--- config.mk ---
export PLATFORM = asap7
export DESIGN_NAME = alu_serial_seq
export DESIGN_NICKNAME = d
export VERILOG_FILES = /design/src/rtl/alu_serial_seq.sv
export SDC_FILE = /design/constraint.sdc
export NUM_CORES = 1
export LEC_CHECK = 0
export BUFFER_PORTS_ARGS = -buffer_cell BUFx4_ASAP7_75t_R
export CAP_MARGIN = 10
export CORE_UTILIZATION = 45
export CORNER = BC
export DETAILED_ROUTE_END_ITERATION = 7
export GPL_TIMING_DRIVEN = 1
export PLACE_DENSITY = 0.67
export SLEW_MARGIN = 20
export SYNTH_ARGS = -nofsm -noshare
export SYNTH_HDL_FRONTEND = slang
export SYNTH_SLANG_ARGS = --single-unit
--- constraint.sdc ---
# times in ps, capacitances in fF
create_clock -name clk_i -period 740 [get_ports clk_i]
set_clock_uncertainty 15 [all_clocks]
set_input_delay 148 -clock clk_i [delete_from_list [all_inputs] [get_ports clk_i]]
set_output_delay 148 -clock clk_i [all_outputs]
set_load 1 [all_outputs]
--- src/rtl/alu_serial_seq.sv ---
// alu_serial_seq
// ----------------------------------------------------------------------------
// Bit-serial ALU sequencer. It accepts an operand pair and a 4-bit control word
// {A_invert, B_invert, op[1:0]}, then computes one result bit per clock, LSB
// first, on a 1-bit datapath with a registered carry. It uses the same control
// encoding and flag semantics as the ripple ALU:
//   op 0 = AND, 1 = OR, 2 = ADD, 3 = SLT (sign of A-B, no overflow correction).
// Sequence: IDLE -> RUN (WIDTH cycles) -> FIN (1 cycle, valid_o) -> IDLE.
//
// Ports
//   clk_i       rising-edge clock
//   rst_i       asynchronous, active-low reset
//   start_i     request, sampled only in IDLE
//   src1_i      operand A, captured when start is accepted
//   src2_i      operand B, captured when start is accepted
//   ctrl_i      {A_invert, B_invert, op[1:0]}, captured when start is accepted
//   busy_o      high in RUN and FIN
//   valid_o     one-cycle pulse in FIN; result and flags are valid
//   result_o    packed result, held between operations
//   zero_o      result_o == 0
//   cout_o      carry out of the MSB (ADD/SUB only)
//   overflow_o  signed overflow (ADD/SUB only)
// ----------------------------------------------------------------------------
module alu_serial_seq #(
    parameter int unsigned WIDTH = 32,
    parameter int unsigned CNT_W = 5
) (
    input  logic             clk_i,
    input  logic             rst_i,
    input  logic             start_i,
    input  logic [WIDTH-1:0] src1_i,
    input  logic [WIDTH-1:0] src2_i,
    input  logic [3:0]       ctrl_i,
    output logic             busy_o,
    output logic             valid_o,
    output logic [WIDTH-1:0] result_o,
    output logic             zero_o,
    output logic             cout_o,
    output logic             overflow_o
);

    typedef enum logic [1:0] {
        IDLE = 2'd0,
        RUN  = 2'd1,
        FIN  = 2'd2
    } state_t;

    state_t state, state_nx;

    logic [WIDTH-1:0] opa;
    logic [WIDTH-1:0] opb;
    logic [3:0]       ctrl;
    logic [CNT_W-1:0] cnt;
    logic             carry;
    // Only WIDTH-1 bits are stored: the final bit goes straight from the
    // datapath into result_o on the last RUN cycle.
    logic [WIDTH-2:0] shreg;

    logic             bit_a;
    logic             bit_b;
    logic             sum;
    logic             carry_nx;
    logic             rbit;
    logic             last;
    logic [WIDTH-1:0] shift_nx;
    logic [WIDTH-1:0] res_fin;
    logic             ovf_bit;

    // ------------------------------------------------------------------
    // 1-bit datapath
    // ------------------------------------------------------------------
    always_comb begin
        bit_a    = opa[cnt] ^ ctrl[3];
        bit_b    = opb[cnt] ^ ctrl[2];
        sum      = bit_a ^ bit_b ^ carry;
        carry_nx = (bit_a & bit_b) | (bit_a & carry) | (bit_b & carry);
        ovf_bit  = (bit_a & bit_b & ~sum) | (~bit_a & ~bit_b & sum);
        last     = (cnt == CNT_W'(WIDTH - 1));

        case (ctrl[1:0])
            2'd0:    rbit = bit_a & bit_b;
            2'd1:    rbit = bit_a | bit_b;
            2'd2:    rbit = sum;
            default: rbit = 1'b0;
        endcase

        shift_nx = {rbit, shreg};

        // SLT reports only the MSB sum bit, placed in bit 0.
        if (ctrl[1:0] == 2'd3) begin
            res_fin = WIDTH'(sum);
        end else begin
            res_fin = shift_nx;
        end
    end

    // ------------------------------------------------------------------
    // FSM
    // ------------------------------------------------------------------
    always_ff @(posedge clk_i or negedge rst_i) begin
        if (!rst_i) begin
            state <= IDLE;
        end else begin
            state <= state_nx;
        end
    end

    always_comb begin
        state_nx = state;
        busy_o   = 1'b0;
        valid_o  = 1'b0;
        case (state)
            IDLE: begin
                if (start_i) begin
                    state_nx = RUN;
                end
            end
            RUN: begin
                busy_o = 1'b1;
                if (last) begin
                    state_nx = FIN;
                end
            end
            FIN: begin
                busy_o   = 1'b1;
                valid_o  = 1'b1;
                state_nx = IDLE;
            end
            default: begin
                state_nx = IDLE;
            end
        endcase
    end

    // ------------------------------------------------------------------
    // Operand capture, serial state and output registers
    // ------------------------------------------------------------------
    always_ff @(posedge clk_i or negedge rst_i) begin
        if (!rst_i) begin
            opa        <= '0;
            opb        <= '0;
            ctrl       <= '0;
            cnt        <= '0;
            carry      <= 1'b0;
            shreg      <= '0;
            result_o   <= '0;
            zero_o     <= 1'b1;
            cout_o     <= 1'b0;
            overflow_o <= 1'b0;
        end else begin
            case (state)
                IDLE: begin
                    if (start_i) begin
                        opa   <= src1_i;
                        opb   <= src2_i;
                        ctrl  <= ctrl_i;
                        cnt   <= '0;
                        carry <= ctrl_i[2];
                    end
                end
                RUN: begin
                    carry <= carry_nx;
                    shreg <= shift_nx[WIDTH-1:1];
                    if (last) begin
                        // Outputs are loaded on the edge into FIN so they are
                        // stable for the whole valid_o cycle and held after.
                        result_o   <= res_fin;
                        zero_o     <= (res_fin == '0);
                        cout_o     <= (ctrl[1:0] == 2'd2) ? carry_nx : 1'b0;
                        overflow_o <= (ctrl[1:0] == 2'd2) ? ovf_bit : 1'b0;
                    end else begin
                        cnt <= cnt + CNT_W'(1);
                    end
                end
                default: begin
                end
            endcase
        end
    end

endmodule

==> results of run 1 <==
-- final timing paths --
kind | end | slack (ps) | depth (start not counted)
hold / removal | result_o[17]$_DFFE_PN0P_ | 23 | 1
setup / recovery | zero_o$_DFFE_PN1P_ | 296 | 8
min in group asynchronous | result_o[28]$_DFFE_PN0P_ | 88 | 1
hold reg to reg | result_o[17]$_DFFE_PN0P_ | 23 | 1
max in group asynchronous | zero_o$_DFFE_PN1P_ | 426 | 2
setup reg to reg | zero_o$_DFFE_PN1P_ | 296 | 8
-- sequential cells by signal, summed over array words and instances (netlist names) --
signal / cells
carry: 1
state: 2
opa: 32
overflow_o: 1
opb: 32
cout_o: 1
cnt: 5
result_o: 32
ctrl: 4
shreg: 31
zero_o: 1
-- layer usage --
layer | vias to the layer above | GRT usage, %
M1 | 2573 | -
M2 | 3685 | 19.4
M3 | 355 | 16.0
M4 | 75 | 2.57
M5 | 2 | 2.59
M6 | 0 | 0
M7 | - | 0
-- per-stage QoR --
step | std cells | cell area [µm²] | power [W] | hold WS, ps | utilization (%)
after floorplan | 813 | 107 | 0.00116 | 21.9 | -
after global placement | 988 | 118 | 0.00127 | 23.1 | 53.2
after detailed placement | 988 | 118 | 0.00127 | 23.3 | 53.2
after CTS | 1020 | 124 | 0.00156 | 23.4 | 55.8
after global routing | 1020 | 124 | 0.00161 | 24.4 | 55.8
final | 1020 | 124 | 0.00155 | 22.9 | 55.8
-- synth_stat cells --
| library cell | n | area [µm²] |
|---|---|---|
| OR2x2 | 3 | 0.262 |
| INVx1 | 66 | 2.89 |
| AND3x1 | 34 | 2.97 |
| BUFx6f | 2 | 0.292 |
| NAND2x1 | 22 | 1.92 |
| FAx1 | 1 | 0.204 |
| DFFASRHQNx1 | 142 | 53.8 |
| AO22x1 | 1 | 0.131 |
| OR4x1 | 2 | 0.204 |
| XNOR2x2 | 1 | 0.160 |
| AND2x2 | 46 | 4.02 |
| TIEHIx1 | 1 | 0.0437 |
| AO21x1 | 93 | 8.14 |
| BUFx12f | 1 | 0.262 |
| AOI21x1 | 31 | 3.62 |
| OA33x2 | 4 | 0.583 |
| NOR2x1 | 55 | 4.81 |
| AOI22x1 | 4 | 0.583 |
| OA211x2 | 17 | 1.98 |
| AND4x1 | 6 | 0.612 |
| AO221x1 | 2 | 0.292 |
| INVx3 | 1 | 0.0729 |
| NAND3x1 | 2 | 0.321 |
| OR3x1 | 39 | 3.41 |
| OAI21x1 | 33 | 3.85 |
| OR3x2 | 1 | 0.102 |
| OA21x2 | 9 | 0.919 |
| BUFx2 | 40 | 2.92 |
| AO32x1 | 2 | 0.233 |
| INVx2 | 1 | 0.0583 |
| BUFx3 | 2 | 0.175 |
| AND5x1 | 4 | 0.467 |
| AOI221x1 | 4 | 0.816 |
-- critical path, stage by stage, from the launching register on --
cell,delay [ps]
DFFASRHQNx1,55
INVx1,67
NAND2x1,29
OR3x1,82
INVx3,71
OA211x2,65
AO32x1,24
INVx1,10
OAI21x1,8
-- logic make-up (layout without fill, tap and decap cells) --
family                     count (synthesis)  in the layout
buffers and inverters                    113            210
AOI/OAI and AO/OA                        200            200
and+or+nand+nor                          214            214
other                                      1            142
DFF                                      142            142
adders and majority gates                  1              1
xor gates and xnor gates                   1              1
-- cell type report --
cell class / instances / share of cell area (%)
flip-flops and latches: 142 / 43.5
multi-input cells: 416 / 32.9
tie cells: 142 / 5.01
clock buffers: 19 / 3.05
repair buffers: 110 / 9.03
clock inverters: 13 / 1.53
well taps: 110 / 2.59
inverters: 68 / 2.44
-- power by group through the flow --
| stage | sequential [W] | combinational [W] | clock [W] |
|---|---|---|---|
| 2_1_floorplan | 0.000570 | 0.000594 | 0 |
| 3_5_place_dp | 0.000605 | 0.000668 | 0 |
| 3_3_place_gp | 0.000606 | 0.000663 | 0 |
| 6_report | 0.000598 | 0.000667 | 0.000285 |
| 4_1_cts | 0.000599 | 0.000669 | 0.000288 |
| 5_1_grt | 0.000608 | 0.000703 | 0.000299 |
==> metrics.cfg, run 1 <==
[clock_network]
numCtsBuffers=17
cts_setup_buffers=0
ctsHoldBuffers=0
cts_resized=0
cts-root-buf=BUFx4
cts_tree=built
clock_latency_ps=63
clock_sinks=142
clkTransAtPathRegs_ps=12
clock_path_buffers=2
h-tree-depth=4

[finish]
multi_input_area_um2=40.7
n_antenna_cell=0
regArea_um2=53.8
syn2layout_area_growth_pct=22.4
drive_gt1_share_pct=24.8
nets=969
fillers=1191
layout_common_cells=DFFASRHQNx1, TIEHIx1, BUFx4, AO21x1, INVx1

[sta]
hold_violations=0
setup_tns_ps=0
max_clock_freq_mhz=2250
setup_ws_ps=296
drv_slew=0
rsz0062_at_grt=false
setup_violations=0
timing.final.crit_share_pct=60.0
fin_crit_ps=444
tightest_slew_ps=279
relSlewSlack_pct=12.8

[routing]
drt_iter0_drc=223
firstDrtPassIters=4
via_per_inst=6.56
route.m4.wl_um=151
drt-total-wl_mm=1.85
vias=6690
antenna_left=0
m3_wirelength_um=913
wire_per_inst_um=1.82
drt-m2-wl_um=725
drc=0

[yosys]
synth_compound_area_share_pct=20.9
ys_warn_count=1
synthCells=672
synth_comb_area_leader=compound AO/OA/AOI/OAI gates
avgSynthCellArea_um2=0.151
synthSimpleGateAreaFrac_pct=18.9
ys_seq_elements=142
synth_area_um2=101
synth-adder-area-share_pct=0.202
synth_xor_area_share_pct=0.159
yosysSeqAreaShare_pct=53.2
yosysUniqueCellTypes=33

[power]
seq_power_share_pct=38.6
p_switching_w=0.000572
p_clk_share_pct=18.4
p_int_w=0.000978
irDropWorstVdd_mv=3.39
power_leakage_nw=58.6
swShare_pct=36.9
powerDensity_nw_per_um2=12500
power_frac_comb_pct=43.0

[worst_hold_path]
hp-start=result_o[17]$_DFFE_PN0P_
hold_class=flip-flop to flip-flop

[critical_path]
end_kind=flip-flop
reg2reg_from=state[0]$_DFFE_PN0P_
cp.arrival_ps=484
crit_path_start=state[0]$_DFFE_PN0P_
path_max_fanout=37
required_ps=780
worst_setup_path_start_kind=flip-flop
worstSetupPathType=flip-flop to flip-flop

[outcome]
outcome=finished, final reports clean

[floorplan]
die_width_um=17.0
core_um2=222
initial_core_util_pct=45.5
io_pins=108
num_rows=55
fp.dieArea_um2=289
die_h_um=17.0

[job]
max_cap_violations=0

[grt]
grt-ovfl-total=0
grt_usage_pct=8.20
grt_pass1_vias=6273
grt_first_pass_wirelength_mm=3.05
grt_start_max_net_pins=120

[placement]
gp_congestion=0.559
port_buffers=107
place_ws_ps=288
dp_hpwl_mm=1.31

(Power assumes the default switching activity.)
==> run 2, diff against run 1 <==
Clock period 740 ps to 440 ps, I/O delays scaled along.
==> metrics.cfg, run 2 (synthesis results as in run 1) <==
[outcome]
outcome=finished, final reports clean  ; unchanged

[floorplan]
die_h_um=17.0  ; unchanged
core_um2=222  ; unchanged
initial_core_util_pct=45.5  ; unchanged
num_rows=55  ; unchanged
die_width_um=17.0  ; unchanged
fp.dieArea_um2=289  ; unchanged
io_pins=108  ; unchanged

[worst_hold_path]
whs_path_depth=1  ; unchanged
hold_class=flip-flop to flip-flop  ; unchanged

[grt]
grt_usage_pct=8.45  ; was 8.20%
grt-ovfl-total=0  ; unchanged
grt_first_pass_wirelength_mm=3.13  ; was 3.05 mm
grt_pass1_vias=6336  ; was 6273
grt_start_max_net_pins=82  ; was 120

[clock_network]
clock_sinks=142  ; unchanged
ctsHoldBuffers=0  ; unchanged
clock_path_buffers=2  ; unchanged
h-tree-depth=4  ; unchanged
clkTransAtPathRegs_ps=12  ; about the same
cts_resized=0  ; unchanged
cts_tree=built  ; unchanged
cts-root-buf=BUFx4  ; unchanged
numCtsBuffers=17  ; unchanged
cts_setup_buffers=0  ; unchanged
clock_latency_ps=65  ; was 63 ps

[power]
power_leakage_nw=59.6  ; was 58.6 nW
p_int_w=0.00168  ; was 0.000978 W
power.total_w=0.00263  ; was 0.00155 W
p_clk_share_pct=18.8  ; was 18.4%
swShare_pct=36.1  ; was 36.9%
irDropWorstVdd_mv=5.72  ; was 3.39 mV
seq_power_share_pct=37.6  ; was 38.6%
powerDensity_nw_per_um2=21200  ; was 12500 nW/µm²
power_frac_comb_pct=43.6  ; was 43.0%
p_switching_w=0.000950  ; was 0.000572 W

[placement]
place_ws_ps=40.9  ; was 288 ps
port_buffers=107  ; unchanged
dp_hpwl_mm=1.35  ; was 1.31 mm
gp_congestion=0.550  ; was 0.559

[job]
max_cap_violations=0  ; unchanged

[critical_path]
cpMostUsedCell=AO32x1  ; was INVx1
worst_r2r_path_depth=13  ; was 8
required_ps=481  ; was 780 ps
cp.arrival_ps=445  ; was 484 ps
crit_chain=BUFx3 > INVx2 > AO21x1 > AOI221x1 > AO221x1 > NAND3x1 > AND2x2 > FAx1 > AO32x1 > OA211x2 > AO32x1 > INVx1 > OAI21x1  ; was INVx1 > NAND2x1 > OR3x1 > INVx3 > OA211x2 > AO32x1 > INVx1 > OAI21x1
end_kind=flip-flop  ; unchanged
worstSetupPathType=flip-flop to flip-flop  ; unchanged
worst_setup_path_start_kind=flip-flop  ; unchanged
crit_path_top_delay_cell=FAx1  ; was OR3x1
worstPathBufferInverterCount=3  ; unchanged
crit_cells=13  ; was 8
critPathMaxStageDelay_ps=46  ; was 82 ps
path_delay_family=compound AO/OA/AOI/OAI gates  ; was buffers and inverters
path_max_fanout=52  ; was 37

[routing]
vias=6757  ; was 6690
antenna_left=0  ; unchanged
drt-total-wl_mm=1.92  ; was 1.85 mm
drt_iter0_drc=154  ; was 223
wire_per_inst_um=1.87  ; was 1.82 µm
firstDrtPassIters=4  ; unchanged
drc=0  ; unchanged
via_per_inst=6.58  ; was 6.56

[finish]
syn2layout_area_growth_pct=22.7  ; was 22.4%
fillers=1200  ; was 1191
multi_input_area_um2=40.7  ; unchanged
nets=976  ; was 969
top_regs=opa: 32 flops, opb: 32 flops, result_o: 32 flops  ; unchanged
drive_gt1_share_pct=25.4  ; was 24.8%
fin_util_pct=55.9  ; was 55.8%
n_antenna_cell=0  ; unchanged
layout_common_cells=DFFASRHQNx1, TIEHIx1, BUFx4, AO21x1, INVx1  ; unchanged
regArea_um2=53.8  ; unchanged

[sta]
hold_violations=0  ; unchanged
setup_tns_ps=0  ; unchanged
relSlewSlack_pct=28.3  ; was 12.8%
max_clock_freq_mhz=2480  ; was 2250 MHz
hold_ws_ps=23.0  ; was 22.9 ps
tightest_slew_ps=230  ; was 279 ps
setup_violations=0  ; unchanged
timing.final.crit_share_pct=91.8  ; was 60.0%
fin_crit_ps=404  ; was 444 ps
setup_ws_ps=36.3  ; was 296 ps
rsz0062_at_grt=false  ; unchanged
drv_slew=0  ; unchanged

==> run 2: changes by cell type in the layout (fill, tap and decap cells not counted) <==
cell,before,now
BUFx3,3,8
BUFx8,1,5
INVx5,4,1
BUFx2,0,2
BUFx6f,0,2
CKINVDCx5p33,2,0
CKINVDCx6p67,1,0
INVx3,3,2
INVx4,4,5
==> run 2: worst register-to-register path: cells and delay by family (launching register included) <==
kind | cells | stage delay, ps
AOI/OAI and AO/OA | 7 | 159
adders and majority gates | 1 | 46
buffers and inverters | 3 | 99
DFF | 1 | 38
and+or+nand+nor | 2 | 39
==> run 2: cell type report <==
cell class	count	area share, %
Tie cell	142	5.00
Clock inverter	7	0.493
Sequential cell	142	43.4
Inverter	68	2.43
Timing Repair Buffer	117	9.59
Multi-Input combinational cell	416	32.8
Tap cell	110	2.58
Clock buffer	25	3.72
==> run 2: power by group through the flow <==
| stage | clock (W) | combinational (W) | sequential (W) |
|---|---|---|---|
| global placement | 0 | 0.00113 | 0.00100 |
| CTS | 0.000499 | 0.00115 | 0.000989 |
| finish | 0.000495 | 0.00115 | 0.000988 |
| global route | 0.000517 | 0.00120 | 0.00100 |
| detailed placement | 0 | 0.00114 | 0.000999 |
| floorplan | 0 | 0.000999 | 0.000959 |
==> run 2: path summary, 6_finish.rpt <==
check / startpoint / endpoint / slack [ps]
min: result_o[24]$_DFFE_PN0P_ / result_o[24]$_DFFE_PN0P_ / 23
max: cnt[0]$_DFFE_PN0P_ / zero_o$_DFFE_PN1P_ / 36
max in group asynchronous: rst_i / opa[15]$_DFFE_PN0P_ / 297
max reg2reg: cnt[0]$_DFFE_PN0P_ / zero_o$_DFFE_PN1P_ / 36
min reg2reg: result_o[24]$_DFFE_PN0P_ / result_o[24]$_DFFE_PN0P_ / 23
min in group asynchronous: rst_i / result_o[28]$_DFFE_PN0P_ / 33
==> run 2: per-stage QoR <==
stage / cells / cell area [µm²]
after global routing: 1027 / 124
after floorplan: 813 / 107
after global placement: 995 / 119
final: 1027 / 124
after detailed placement: 995 / 119
after CTS: 1027 / 124
==> run 2: metal layers <==
metal | wire (µm) | global-route usage (%)
M5 | 66 | 2.42
M2 | 743 | 20.2
M6 | 0 | 0
M7 | 0 | 0
M3 | 957 | 16.1
M4 | 151 | 3.08
